`config.mk`:
```
export PLATFORM = asap7
export DESIGN_NAME = hw3_alu_pipe
export DESIGN_NICKNAME = d
export VERILOG_FILES = /design/src/rtl/hw3_alu_pkg.sv /design/src/rtl/alu_mul_iter.sv /design/src/rtl/hw3_alu_pipe.sv
export SDC_FILE = /design/constraint.sdc
export NUM_CORES = 1
export LEC_CHECK = 0
export BUFFER_PORTS_ARGS = -buffer_cell BUFx2_ASAP7_75t_R
export CORE_ASPECT_RATIO = 1.4
export CORE_MARGIN = 1
export CORE_UTILIZATION = 63
export CORNER = TC
export CTS_CLUSTER_DIAMETER = 15
export CTS_CLUSTER_SIZE = 12
export DETAILED_ROUTE_END_ITERATION = 10
export PLACE_DENSITY = 0.87
export SYNTH_ARGS = -nofsm -noshare
export SYNTH_HDL_FRONTEND = slang
export SYNTH_SLANG_ARGS = --single-unit
```
`constraint.sdc`:
```
# times in ps, capacitances in fF
create_clock -name clk_p_i -period 970 [get_ports clk_p_i]
set_input_delay 97 -clock clk_p_i [delete_from_list [all_inputs] [get_ports clk_p_i]]
set_output_delay 97 -clock clk_p_i [all_outputs]
set_load 1 [all_outputs]
```
`src/rtl/hw3_alu_pkg.sv`:
```
// Shared opcode values and FSM state encoding for the HW3 pipelined ALU.
package hw3_alu_pkg;

  localparam logic [2:0] OP_ADD = 3'b000;
  localparam logic [2:0] OP_SUB = 3'b001;
  localparam logic [2:0] OP_MUL = 3'b010;
  localparam logic [2:0] OP_AND = 3'b011;
  localparam logic [2:0] OP_XOR = 3'b100;
  localparam logic [2:0] OP_ABS = 3'b101;
  localparam logic [2:0] OP_SHL = 3'b110;
  localparam logic [2:0] OP_ACC = 3'b111;

  typedef enum logic {
    ST_IDLE     = 1'b0,
    ST_MUL_BUSY = 1'b1
  } state_t;

endpackage

```
`src/rtl/alu_mul_iter.sv`:
```
// Shift-add multiplier: one partial product per cycle, WIDTH cycles per product.
module alu_mul_iter
  import hw3_alu_pkg::*;
#(
  parameter int WIDTH = 8
) (
  input  logic                 clk_p_i,
  input  logic                 reset_n_i,
  input  logic                 start,
  input  logic [WIDTH-1:0]     a,
  input  logic [WIDTH-1:0]     b,
  output logic                 done,
  output logic [2*WIDTH-1:0]   product
);

  localparam int RW = 2 * WIDTH;
  localparam int CW = $clog2(WIDTH);

  logic [RW-1:0]    mcand;
  logic [WIDTH-1:0] mplier;
  logic [CW-1:0]    cnt;
  logic             busy;

  // The start edge already consumes b[0], so cnt begins at 1 and the
  // last partial product lands on the edge where cnt == WIDTH-1.
  always_ff @(posedge clk_p_i or negedge reset_n_i) begin
    if (!reset_n_i) begin
      mcand   <= '0;
      mplier  <= '0;
      cnt     <= '0;
      busy    <= 1'b0;
      done    <= 1'b0;
      product <= '0;
    end else begin
      done <= 1'b0;
      if (start) begin
        product <= b[0] ? {{WIDTH{1'b0}}, a} : '0;
        mcand   <= {{(WIDTH-1){1'b0}}, a, 1'b0};
        mplier  <= b >> 1;
        cnt     <= CW'(1);
        busy    <= 1'b1;
      end else if (busy) begin
        if (mplier[0]) product <= product + mcand;
        mcand  <= mcand << 1;
        mplier <= mplier >> 1;
        if (cnt == CW'(WIDTH - 1)) begin
          busy <= 1'b0;
          done <= 1'b1;
        end else begin
          cnt <= cnt + 1'b1;
        end
      end
    end
  end

endmodule

```
`src/rtl/hw3_alu_pipe.sv`:
```
// Pipelined ALU: stage-1 operand register, opcode mux with flags, accumulator,
// and an optional iterative multiplier that stalls the input handshake.
module hw3_alu_pipe
  import hw3_alu_pkg::*;
#(
  parameter int WIDTH    = 8,
  parameter int MUL_ITER = 1
) (
  input  logic                 clk_p_i,
  input  logic                 reset_n_i,
  input  logic                 valid_i,
  output logic                 ready_o,
  input  logic [WIDTH-1:0]     data_a_i,
  input  logic [WIDTH-1:0]     data_b_i,
  input  logic [2:0]           inst_i,
  output logic                 valid_o,
  output logic [2*WIDTH-1:0]   data_o,
  output logic [2:0]           flags_o,
  output state_t               dbg_state
);

  localparam int RW   = 2 * WIDTH;
  localparam int CW   = $clog2(WIDTH);
  localparam bit ITER = (MUL_ITER != 0);

  logic [WIDTH-1:0] s1_a;
  logic [WIDTH-1:0] s1_b;
  logic [2:0]       s1_op;
  logic             s1_valid;
  state_t           state;
  logic [CW-1:0]    cnt;
  logic [RW-1:0]    acc;
  logic [RW-1:0]    res;
  logic             carry;
  logic             transfer;
  logic             s1_is_iter_mul;
  logic             mul_start;
  logic             mul_done;
  logic [RW-1:0]    mul_product;

  // Handshake: a word moves on a rising edge where valid_i & ready_o; the
  // source holds its inputs until then, and valid_i alone is never captured.
  assign s1_is_iter_mul = s1_valid & (s1_op == OP_MUL) & ITER;
  assign ready_o        = (state == ST_IDLE) & ~s1_is_iter_mul;
  assign transfer       = valid_i & ready_o;
  assign mul_start      = (state == ST_IDLE) & s1_is_iter_mul;
  assign dbg_state      = state;

  always_ff @(posedge clk_p_i or negedge reset_n_i) begin
    if (!reset_n_i) begin
      s1_a     <= '0;
      s1_b     <= '0;
      s1_op    <= OP_ACC;
      s1_valid <= 1'b0;
    end else begin
      s1_valid <= transfer;
      if (transfer) begin
        s1_a  <= data_a_i;
        s1_b  <= data_b_i;
        s1_op <= inst_i;
      end
    end
  end

  always_comb begin
    logic [RW-1:0]    a_ext;
    logic [RW-1:0]    b_ext;
    logic [RW-1:0]    sum;
    logic [WIDTH:0]   abs_val;
    a_ext   = {{WIDTH{1'b0}}, s1_a};
    b_ext   = {{WIDTH{1'b0}}, s1_b};
    sum     = a_ext + b_ext;
    abs_val = {1'b0, ~s1_a} + {{WIDTH{1'b0}}, 1'b1};
    res     = '0;
    carry   = 1'b0;
    case (s1_op)
      OP_ADD: begin
        res   = sum;
        carry = sum[WIDTH];
      end
      OP_SUB: res = a_ext - b_ext;
      OP_MUL: res = a_ext * b_ext;
      OP_AND: res = a_ext & b_ext;
      OP_XOR: res = a_ext ^ b_ext;
      OP_ABS: res = s1_a[WIDTH-1] ? {{(WIDTH-1){1'b0}}, abs_val} : a_ext;
      OP_SHL: res = (a_ext - b_ext) << 2;
      OP_ACC: res = s1_b[0] ? a_ext : acc + a_ext;
      default: res = '0;
    endcase
  end

  // FSM counter tracks the multiplier's iteration index so ready_o can
  // rise one cycle before the product is registered.
  always_ff @(posedge clk_p_i or negedge reset_n_i) begin
    if (!reset_n_i) begin
      state <= ST_IDLE;
      cnt   <= '0;
    end else begin
      case (state)
        ST_IDLE: begin
          if (mul_start) begin
            state <= ST_MUL_BUSY;
            cnt   <= CW'(1);
          end
        end
        ST_MUL_BUSY: begin
          if (cnt == CW'(WIDTH - 1)) begin
            state <= ST_IDLE;
            cnt   <= '0;
          end else begin
            cnt <= cnt + 1'b1;
          end
        end
        default: state <= ST_IDLE;
      endcase
    end
  end

  generate
    if (ITER) begin : g_iter
      alu_mul_iter #(.WIDTH(WIDTH)) u_mul (
        .clk_p_i   (clk_p_i),
        .reset_n_i (reset_n_i),
        .start     (mul_start),
        .a         (s1_a),
        .b         (s1_b),
        .done      (mul_done),
        .product   (mul_product)
      );
    end else begin : g_comb
      assign mul_done    = 1'b0;
      assign mul_product = '0;
    end
  endgenerate

  always_ff @(posedge clk_p_i or negedge reset_n_i) begin
    if (!reset_n_i) begin
      valid_o <= 1'b0;
      data_o  <= '0;
      flags_o <= '0;
      acc     <= '0;
    end else begin
      valid_o <= 1'b0;
      if (mul_done) begin
        data_o  <= mul_product;
        flags_o <= {1'b0, mul_product[RW-1], (mul_product == '0)};
        valid_o <= 1'b1;
      end else if (s1_valid && !s1_is_iter_mul) begin
        data_o  <= res;
        flags_o <= {carry, res[RW-1], (res == '0)};
        valid_o <= 1'b1;
        if (s1_op == OP_ACC) acc <= res;
      end
    end
  end

endmodule

```
Word level (Yosys, flattened, before mapping)
Index checks and enable logic that the tools add are counted.

word-level totals
  bits in registers = 105
  input bits = 22
  output and inout port bits = 22
  logic and storage cells = 89

cells by class
  add/sub/neg operators = 7
  multipliers = 1
  equality and inequality tests = 11
  muxes and demuxes = 33
  bitwise operators = 10
  reduce and logical (&&, ||, !) cells = 11

operator list
  cell                                                   count
  two-way mux 16 bit                                     8
  one-hot mux 16 bit (8 select lines)                    1
  zero test 16 bit                                       2
  two-way mux 8 bit                                      3
  two-way mux 3 bit                                      7
  equality test 3 bit, second input constant             6
  adder 16 bit                                           1
  adder 16 x 8 -> 16 bit                                 1
  multiplier 8 x 8 -> 16 bit                             1
  two-way mux 1 bit                                      11
  adder 8 x 1 -> 9 bit, second input constant            1
  adder 8 x 8 -> 9 bit                                   1
  two-way mux 9 bit                                      1
  subtractor 8 x 8 -> 9 bit                              1
  bitwise AND 8 bit                                      1
  inverter 8 bit                                         1
  XOR 8 bit                                              1
  adder 3 x 1 -> 3 bit, second input constant            2
  equality test 3 x 2 -> 1 bit, second input constant    2
  one-hot mux 3 bit (2 select lines)                     1
  nonzero test 2 bit                                     3
  bitwise AND 1 bit                                      4
  inequality test 2 x 1 -> 1 bit, second input constant  2
  AND reduction 2 bit                                    2
  7 further kinds                                        9

Logic depth before layout (Yosys ltp)
Gate-level depths: netlist of the first run.

  word-level depth = 7
  depth in mapped cells = 22

Cells and area by module
A second synthesis of the first run with hierarchy kept.

second synthesis, totals
  cell total of the unflattened synthesis = 1077
  area, all modules = 138.918 µm²

by module, submodules not included
  module        instances  cells an instance  area each (µm²)  sequential area each (µm²)
  hw3_alu_pipe  1          747                93.706           22.366
  alu_mul_iter  1          330                45.213           16.300

Worst setup path after synthesis of the first run
Ideal clock, no wire load.

  path type = register to register
  from = reg s1_a[1]
  to = reg flags_o[0]
  arrival = 762.4 ps
  path slack = 188.8 ps
  cell stages (with the launch flop) = 22
  path buffers = 2
  cell sequence = DFFASRHQNx1 -> BUFx3 -> BUFx4f -> OR2x2 -> OR3x1 -> INVx1 -> FAx1 -> XNOR2x2 -> FAx1 -> FAx1 -> FAx1 -> INVx1 -> FAx1 -> MAJx2 -> OAI22x1 -> AO21x1 -> XNOR2x2 -> AO221x1 -> NOR2x1 -> AND5x1 -> AND5x1 -> OA22x2

between the ends
  word-level cells in the longest chain between the ends = 7

ends and longest elaborated chain
  element                                                                             RTL line             RTL
  start: declaration                                                                  hw3_alu_pipe.sv:26   logic [WIDTH-1:0] s1_a;
  start signal: assignment                                                            hw3_alu_pipe.sv:58   s1_a <= data_a_i;
  parallel branches: the longest is 3 deep, another holds multiplier 8 x 8 -> 16 bit  n/a
  one-hot mux 16 bit (8 select lines) (*)                                             hw3_alu_pipe.sv:76   case (s1_op)
  zero test 16 bit (*)                                                                hw3_alu_pipe.sv:150  flags_o <= {carry, res[RW-1], (res == '0)};
  two-way mux 3 bit (*)                                                               hw3_alu_pipe.sv:148  end else if (s1_valid && !s1_is_iter_mul) begin
  two-way mux 3 bit (*)                                                               hw3_alu_pipe.sv:144  if (mul_done) begin
  end signal: assignment                                                              hw3_alu_pipe.sv:146  flags_o <= {1'b0, mul_product[RW-1], (mul_product == '0)};
  end signal: assignment                                                              hw3_alu_pipe.sv:150
  end: declaration                                                                    hw3_alu_pipe.sv:18   output logic [2:0] flags_o,

Mark *: on every way between the ends. The select of a mux whose other input is x is not followed.
A chain may end at the register's enable or synchronous reset.

Worst setup path in the final report of the first run
  from = reg s1_b[6]
  to = reg flags_o[0]

between the ends
  word-level cells in the longest chain between the ends = 5

ends and longest elaborated chain
  element                                             RTL line             RTL
  start: declaration                                  hw3_alu_pipe.sv:27   logic [WIDTH-1:0] s1_b;
  start signal: assignment                            hw3_alu_pipe.sv:59   s1_b <= data_b_i;
  multiplier 8 x 8 -> 16 bit (tied with other cells)  hw3_alu_pipe.sv:82   OP_MUL: res = a_ext * b_ext;
  one-hot mux 16 bit (8 select lines) (*)             hw3_alu_pipe.sv:76
  zero test 16 bit (*)                                hw3_alu_pipe.sv:150
  two-way mux 3 bit (*)                               hw3_alu_pipe.sv:148
  two-way mux 3 bit (*)                               hw3_alu_pipe.sv:144

Every way passes the cells marked *; elsewhere a longest branch is shown, timed or not. The select of a mux whose other input is x is not followed.

==> results.ini, run 1 <==
[timing]
finalSetupViolCount = 0
layout_worst_path_cycle_share_pct = 86.4
worst_slew_pin_slew_ps = 271
worst_clock_skew_ps = 5.85
timing.setup.tns_ps = 0
max_freq_ghz = 1.19
layout_min_cycle_time_ps = 838
max_slew_margin_pct = 15.2
final_count_of_pins_violating_max_slew = 0
rsz0062_at_grt = false
hold_viol = 0

[cells_and_area]
nNetsFinal = 1233
antennaDiodeCount = 0
synthToLayoutAreaGrowth_pct = 6.05
drive_above_1_share_pct = 28.3
layout.core_utilization_pct = 68.4

[die]
initial_core_util_pct = 64.4
io_pins = 44
die-width_microns = 14.4
chipHeight_microns = 19.4
placementRows = 63
design.die.area_sq_um = 279
design.core.area_sq_um = 210

[placement]
gp_congestion = 0.623
port-buffer-count = 43
place.detailed.hpwl_microns = 2190

[worst_setup_path]
timing.rr.start = s1_b[6]
worstSetupEndpointType = register
timing.critical_path.from_type = register
critPathArrivalTime_ps = 891
critical_path_class = register to register
timing.critical_path.required_ps = 1024
worstPathMaxFanout = 16
crit_start = s1_b[6]

[cts]
postCtsSetupRepairBufs = 0
ctsResizeCount = 0
cts_inserted_buffers = 9
hold_bufs_at_cts = 0
clk_latency_ps = 71
cts.sink_count = 102
max-clock-path-buffers = 2
ctsRootBufferMaster = BUFx4_ASAP7_75t_R
cts_tree = built
htree_levels = 3
cts.reportedPaths.clkPinSlew_ps = 29

[yosys]
synthesis.area_sq_um = 136
synth_area_leaders = DFFASRHQNx1_ASAP7_75t_R, FAx1_ASAP7_75t_R, NOR2x1_ASAP7_75t_R
synth_largest_area_cell = DFFASRHQNx1_ASAP7_75t_R
seq_cells_post_synth = 102
synthArstFlopShare_pct = 100
synth_sequential_area_ratio_pct = 28.5
synthTopCellsByCount = INVx1_ASAP7_75t_R, DFFASRHQNx1_ASAP7_75t_R, NOR2x1_ASAP7_75t_R
synth_top_flop_cell = DFFASRHQNx1_ASAP7_75t_R
synth_area_per_cell_sq_um = 0.127
count_leader_synth = INVx1_ASAP7_75t_R
syn-instance-count = 1065
synthesis.yosys.warnings = 1
post_synth_num_cell_types = 45
fraction_of_post_synthesis_cell_area_in_the_top_cell_type_by_area_pct = 28.5

[flow_run]
max-cap-violations = 0

[grt]
grt_max_degree = 56
grt_pass1_wl_microns = 4490
grt_pass1_vias = 8900
track_usage_pct = 12.6
global_route.overflow_total = 0

[worst_hold_path]
worstHoldStart = data_a_i[5]
timing.hold.worst.class = input port to register

[drt]
route.vias.total = 9707
wire_length_after_detailed_routing_microns = 2830
route.detailed.wl_per_inst_microns = 2.19
vias_per_cell = 7.54
drt_iter0_markers = 314
postRouteAntennaNets = 0
drt_pre_antenna_iters = 4
drcViolationCount = 0

[status]
run_status = complete, no violations

-- critical path, cell delays in order (launching register included) --
cell	delay, ps
DFFASRHQNx1_ASAP7_75t_R	130
NOR2x1_ASAP7_75t_R	46
FAx1_ASAP7_75t_R	51
INVx1_ASAP7_75t_R	21
FAx1_ASAP7_75t_R	44
INVx1_ASAP7_75t_R	20
FAx1_ASAP7_75t_R	69
INVx1_ASAP7_75t_R	17
FAx1_ASAP7_75t_R	131
OA22x2_ASAP7_75t_R	45
OA221x2_ASAP7_75t_R	31
OR2x2_ASAP7_75t_R	26
XNOR2x2_ASAP7_75t_R	26
AO221x1_ASAP7_75t_R	38
NOR2x1_ASAP7_75t_R	13
AND5x1_ASAP7_75t_R	42
AND5x1_ASAP7_75t_R	42
OA22x2_ASAP7_75t_R	23
-- metrics by stage --
step / area (sq um) / cells / hold WS [ps] / worst slack, ps
2_1_floorplan: 140 / 1166 / 53.4 / 189
3_3_place_gp: 142 / 1272 / 57.2 / 158
3_5_place_dp: 142 / 1272 / 57.5 / 142
4_1_cts: 144 / 1288 / 39.6 / 133
5_1_grt: 144 / 1288 / 36.8 / 106
6_report: 144 / 1288 / 42.0 / 132
-- layout make-up --
type                            instances  area (sq um)
Tie cell                              102          4.46
Fill cell                            1104          66.6
Clock buffer                           11          1.33
Sequential cell                       102          38.7
Tap cell                              126          3.67
Multi-Input combinational cell        746          84.7
Clock inverter                          5         0.481
Timing Repair Buffer                   56          4.29
Inverter                              140          6.17
-- registers in the layout, indices dropped and copies added (netlist names) --
name and cells:
flags_o 3, g_iter.u_mul.mplier 7, g_iter.u_mul.mcand 15, s1_op 3
g_iter.u_mul.done 1, dbg_state 1, g_iter.u_mul.cnt 3, s1_valid 1
g_iter.u_mul.busy 1, cnt 3, s1_a 8, acc 16
g_iter.u_mul.product 16, data_o 15, s1_b 8, valid_o 1
-- worst paths after layout --
path	endpoint	slack [ps]	cells after the start
max	flags_o[0]	132	17
min	s1_a[5]	42	2
max reg2reg	flags_o[0]	132	17
min reg2reg	g_iter.u_mul.product[0]	55	1
max in group asynchronous	g_iter.u_mul.cnt[1]	770	2
min in group asynchronous	acc[13]	51	1
-- cell usage in the layout, fill, tap and decap left out, drive strengths merged, types with 2 or more instances in the layout --
cell type  instances
AND2              34
AND3              32
AND4               9
AND5               5
AO21              87
AO22               2
AO221              9
AO32              12
AOI21             19
AOI211             4
AOI22              3
AOI221             3
BUF               67
DFFASRHQN        102
FA                54
INV              145
MAJ               33
NAND2             65
NAND3              2
NOR2              93
NOR3               3
OA21              32
OA211             45
OA22               4
OA221              2
OA33               2
OAI21             25
OAI22              3
OR2               32
OR3               53
OR4                9
TIEHI            102
XNOR2             50
XOR2              16
-- cells by family (layout without fill, tap and decap cells) --
family	count (synthesis)	in the layout	share of synthesized area, %
AO/OA/AOI/OAI	255	255	20.9
AND/OR/NAND/NOR	338	338	22.5
buffers and inverters	216	212	8.96
XOR/XNOR	66	66	7.81
other	1	102	0.0323
adder cells (fa/ha/maj)	87	87	11.3
flip-flops	102	102	28.5
-- metal layers --
layer / vias to the layer above / wire length (microns) / track usage (%)
M7: - / 0 / 0
M6: 0 / 2 / 0
M2: 5314 / 787 / 25.1
M4: 83 / 324 / 2.13
M3: 790 / 1620 / 30.3
M5: 5 / 89 / 3.07
M1: 3515 / - / -
Power of run 1 is not shown: default switching activity piles up to over one toggle a cycle in this logic, so the estimate is an artifact.
==> run 2, diff against run 1 <==
Settings changed: RECOVER_POWER set to 50.
==> run 2 against run 1 <==
Flip-flop and latch count is the same. Count of clock-buffer cells in the layout unchanged. Sequential share of layout area is essentially flat. Worst hold slack about the same. Core utilization about the same. Design area hardly changed. Die area unchanged. Worst setup slack got worse by 0.21 ps. Critical path type unchanged. Largest cell class unchanged.
==> results.ini, run 2 (synthesized netlist as in run 1, its figures left out) <==
[status]
run_status = complete, no violations

[timing]
timing.setup.tns_ps = 0
max_slew_margin_pct = 15.2
hold_viol = 0
final_count_of_pins_violating_max_slew = 0
finalSetupViolCount = 0
layout_min_cycle_time_ps = 838
max_freq_ghz = 1.19
worst_slack_ps = 132
worst_clock_skew_ps = 5.85
worst_slew_pin_slew_ps = 271
rsz0062_at_grt = false
layout_worst_path_cycle_share_pct = 86.4

[cts]
postCtsSetupRepairBufs = 0
cts.reportedPaths.clkPinSlew_ps = 29
cts_tree = built
cts.sink_count = 102
hold_bufs_at_cts = 0
ctsResizeCount = 0
clk_latency_ps = 71
htree_levels = 3
cts_inserted_buffers = 9
max-clock-path-buffers = 2
ctsRootBufferMaster = BUFx4_ASAP7_75t_R

[placement]
gp_congestion = 0.623
port-buffer-count = 43
place.detailed.hpwl_microns = 2190
place_worst_setup_slack_ps = 142

[cells_and_area]
layout_common_cells = INVx1_ASAP7_75t_R, DFFASRHQNx1_ASAP7_75t_R, TIEHIx1_ASAP7_75t_R
largestRegisters = acc (16), g_iter.u_mul.product (16)
drive_above_1_share_pct = 28.3
antennaDiodeCount = 0
layout.core_utilization_pct = 68.3
nNetsFinal = 1233
nFillCells = 1106
final_common_cell = INVx1_ASAP7_75t_R
synthToLayoutAreaGrowth_pct = 6.03

[grt]
global_routing_m2_resource_utilization_pct = 25.1
global_route.overflow_total = 0
grt-busiest-layer = M3
grt_max_degree = 56
m4_usage_pct = 2.13
grt_pass1_wl_microns = 4490
track_usage_pct = 12.6
grt_pass1_vias = 8900
grt.m3_usage_pct = 30.3

[drt]
route.detailed.wl_per_inst_microns = 2.20
drcViolationCount = 0
drt_iter0_markers = 298
wire_length_after_detailed_routing_microns = 2830
route.vias.total = 9712
vias_per_cell = 7.54
postRouteAntennaNets = 0
drt_pre_antenna_iters = 4

[die]
chipHeight_microns = 19.4
die-width_microns = 14.4
design.die.area_sq_um = 279
initial_core_util_pct = 64.4
placementRows = 63
design.core.area_sq_um = 210
io_pins = 44

[worst_setup_path]
worstRegToRegCells = 17
timing.critical_path.from_type = register
worstPathMaxFanout = 16
worstSetupEndpointType = register
critPathArrivalTime_ps = 892
critical_path_class = register to register
timing.critical_path.required_ps = 1024

[worst_hold_path]
hold_path_depth = 2
timing.hold.worst.class = input port to register

[flow_run]
max-cap-violations = 0

-- run 2: worst max-delay path, stage by stage, from the launching register on --
cell and delay (ps):
DFFASRHQNx1_ASAP7_75t_R 130, NOR2x1_ASAP7_75t_R 46, FAx1_ASAP7_75t_R 51, INVx1_ASAP7_75t_R 21, FAx1_ASAP7_75t_R 44, INVx1_ASAP7_75t_R 20
FAx1_ASAP7_75t_R 69, INVx1_ASAP7_75t_R 17, FAx1_ASAP7_75t_R 131, OA22x2_ASAP7_75t_R 45, OA221x2_ASAP7_75t_R 31, OR2x2_ASAP7_75t_R 26
XNOR2x2_ASAP7_75t_R 26, AO221x1_ASAP7_75t_R 38, NOR2x1_ASAP7_75t_R 13, AND5x1_ASAP7_75t_R 42, AND5x1_ASAP7_75t_R 42, OA22x2_ASAP7_75t_R 23
-- run 2: path summary, 6_finish.rpt --
path                                         startpoint                 endpoint  slack, ps
worst min register to register  g_iter.u_mul.product[0]  g_iter.u_mul.product[0]         55
worst min-delay path                        data_a_i[5]                  s1_a[5]         42
min in group asynchronous                     reset_n_i                  acc[13]         75
worst max-delay path                            s1_b[6]               flags_o[0]        132
worst max register to register                  s1_b[6]               flags_o[0]        132
max in group asynchronous                     reset_n_i      g_iter.u_mul.cnt[1]        702
-- run 2: layout make-up --
type / count / area, sq um / share of cell area (%)
clock buffer: 11 / 1.33 / 0.923
clock inverter: 5 / 0.481 / 0.335
inverter: 140 / 6.17 / 4.29
multi-input combinational: 746 / 84.7 / 58.9
sequential: 102 / 38.7 / 26.9
tap: 126 / 3.67 / 2.56
tie: 102 / 4.46 / 3.10
timing repair buffer: 56 / 4.26 / 2.96
-- run 2: routing by layer --
layer | up-vias | routed length, microns
M4 | 74 | 312
M1 | 3515 | -
M6 | 0 | 2
M3 | 765 | 1640
M7 | - | 0
M5 | 5 | 76
M2 | 5353 | 798
-- run 2: through the flow --
stage | cells | hold WS, ps | cell area (sq um)
5_1_grt | 1288 | 36.8 | 144
3_5_place_dp | 1272 | 57.5 | 142
4_1_cts | 1288 | 39.6 | 144
2_1_floorplan | 1166 | 53.4 | 140
3_3_place_gp | 1272 | 57.2 | 142
6_report | 1288 | 42.0 | 144
Power of run 2 is left out for the same reason.
==> run 3, diff against run 2 <==
Settings changed: CORE_MARGIN 1 to 1.2, CORE_UTILIZATION 63 to 40, PLACE_DENSITY 0.87 to 0.62.
==> run 3 against run 2 <==
The flow now finishes with violations (slew limit). First-iteration DRC count fell by 24%. Via count is 0.89% lower. Sequential share of layout area fell by 0.33 points. Routed wire length grew 9.0%. Maximum frequency is 2.9% higher. Global-route usage shrank 4.0 points. Worst hold slack improved by 14 ps. Die area grew 56%. Flip-flop and latch count is the same. Critical endpoint unchanged.
==> results.ini, run 3 (synthesized netlist as in run 1, its figures left out) <==
[status]
run_status = finished, violations left
failed_checks = slew limit

[drt]
drt_iter0_markers = 227
wire_length_after_detailed_routing_microns = 3080
drcViolationCount = 0
postRouteAntennaNets = 0
vias_per_cell = 7.26
route.detailed.wl_per_inst_microns = 2.33
route.m4.wl_microns = 210
route.vias.total = 9626
wire_length_on_m3_microns = 1740
wl_m2_microns = 1060
drt_pre_antenna_iters = 4

[placement]
port-buffer-count = 43
place.detailed.hpwl_microns = 2380
gp_congestion = 0.621

[cells_and_area]
antennaDiodeCount = 0
largestRegisters = acc (16), g_iter.u_mul.product (16)
nNetsFinal = 1237
drive_above_1_share_pct = 28.6
layout_common_cells = INVx1_ASAP7_75t_R, DFFASRHQNx1_ASAP7_75t_R, TIEHIx1_ASAP7_75t_R
synthToLayoutAreaGrowth_pct = 7.37
final_common_cell = INVx1_ASAP7_75t_R

[cts]
cts_tree = built
hold_bufs_at_cts = 0
clk_latency_ps = 59
ctsResizeCount = 0
ctsRootBufferMaster = BUFx8_ASAP7_75t_R
cts_inserted_buffers = 9
cts.sink_count = 102
htree_levels = 3
max-clock-path-buffers = 2
cts.reportedPaths.clkPinSlew_ps = 21
postCtsSetupRepairBufs = 0

[die]
io_pins = 44
chipHeight_microns = 24.2
placementRows = 80
design.die.area_sq_um = 434
initial_core_util_pct = 40.5
design.core.area_sq_um = 335
die-width_microns = 18.0

[grt]
grt_max_degree = 71
track_usage_pct = 8.63
grt_pass1_wl_microns = 4760
global_route.overflow_total = 0
grt_pass1_vias = 8735

[worst_setup_path]
worstPathMaxFanout = 14
critPathArrivalTime_ps = 856
critical_path_class = register to register
timing.critical_path.from_type = register
timing.critical_path.required_ps = 1012
worstSetupEndpointType = register

[timing]
timing.setup.tns_ps = 0
hold_viol = 0
max_freq_ghz = 1.23
finalSetupViolCount = 0
worst_slew_pin_slew_ps = 334
fin_worst_hold_slack_ps = 56.0
layout_worst_path_cycle_share_pct = 83.9
final_count_of_pins_violating_max_slew = 55
max_slew_margin_pct = -4.47
rsz0062_at_grt = false
layout_min_cycle_time_ps = 814
worst_clock_skew_ps = 4.60

[flow_run]
max-cap-violations = 0

[worst_hold_path]
timing.hold.worst.class = input port to register

[run 3: layer usage]
| layer | track usage, % | up-vias | part of all wire [%] |
|---|---|---|---|
| M1 | - | 3522 | - |
| M4 | 1.27 | 50 | 6.8 |
| M6 | 0 | 0 | 0 |
| M7 | 0 | - | 0 |
| M3 | 19.8 | 506 | 56 |
| M2 | 18.5 | 5548 | 35 |
| M5 | 2.00 | 0 | 2.3 |
[run 3: cell type report]
cell class | instances | area, sq um
fillers | 1777 | 189
multi-input cells | 746 | 84.7
flip-flops and latches | 102 | 38.7
inverters | 140 | 6.17
well taps | 160 | 4.67
repair buffers | 60 | 4.61
tie cells | 102 | 4.46
clock buffers | 12 | 1.90
clock inverters | 4 | 0.379
[run 3: path summary, 6_finish.rpt]
path	start	endpoint	slack, ps	cells after the start
min in group asynchronous	reset_n_i	g_iter.u_mul.cnt[1]	57	1
worst max-delay path	s1_b[4]	flags_o[0]	156	17
max in group asynchronous	reset_n_i	g_iter.u_mul.mcand[3]	702	2
worst max register to register	s1_b[4]	flags_o[0]	156	17
worst min-delay path	data_b_i[7]	s1_b[7]	56	2
worst min register to register	g_iter.u_mul.product[0]	g_iter.u_mul.product[0]	59	1
[run 3: worst max-delay path: stages (launching register included)]
cell and delay (ps):
DFFASRHQNx1_ASAP7_75t_R 122, NOR2x1_ASAP7_75t_R 35, FAx1_ASAP7_75t_R 47, INVx1_ASAP7_75t_R 20, FAx1_ASAP7_75t_R 42, INVx1_ASAP7_75t_R 20, FAx1_ASAP7_75t_R 69, INVx1_ASAP7_75t_R 17
FAx1_ASAP7_75t_R 133, OA22x2_ASAP7_75t_R 46, OA221x2_ASAP7_75t_R 31, OR2x2_ASAP7_75t_R 26, XNOR2x2_ASAP7_75t_R 27, AO221x1_ASAP7_75t_R 40, NOR2x1_ASAP7_75t_R 13, AND5x1_ASAP7_75t_R 42
AND5x1_ASAP7_75t_R 42, OA22x2_ASAP7_75t_R 23
[run 3: through the flow]
step	area, sq um	utilization [%]	worst slack (ps)	cells
after floorplan	140	-	189	1166
after global placement	143	42.8	166	1310
after detailed placement	143	42.8	161	1310
after CTS	146	43.5	153	1326
after global routing	146	43.5	120	1326
final	146	43.5	156	1326
Power of run 3 is left out for the same reason.
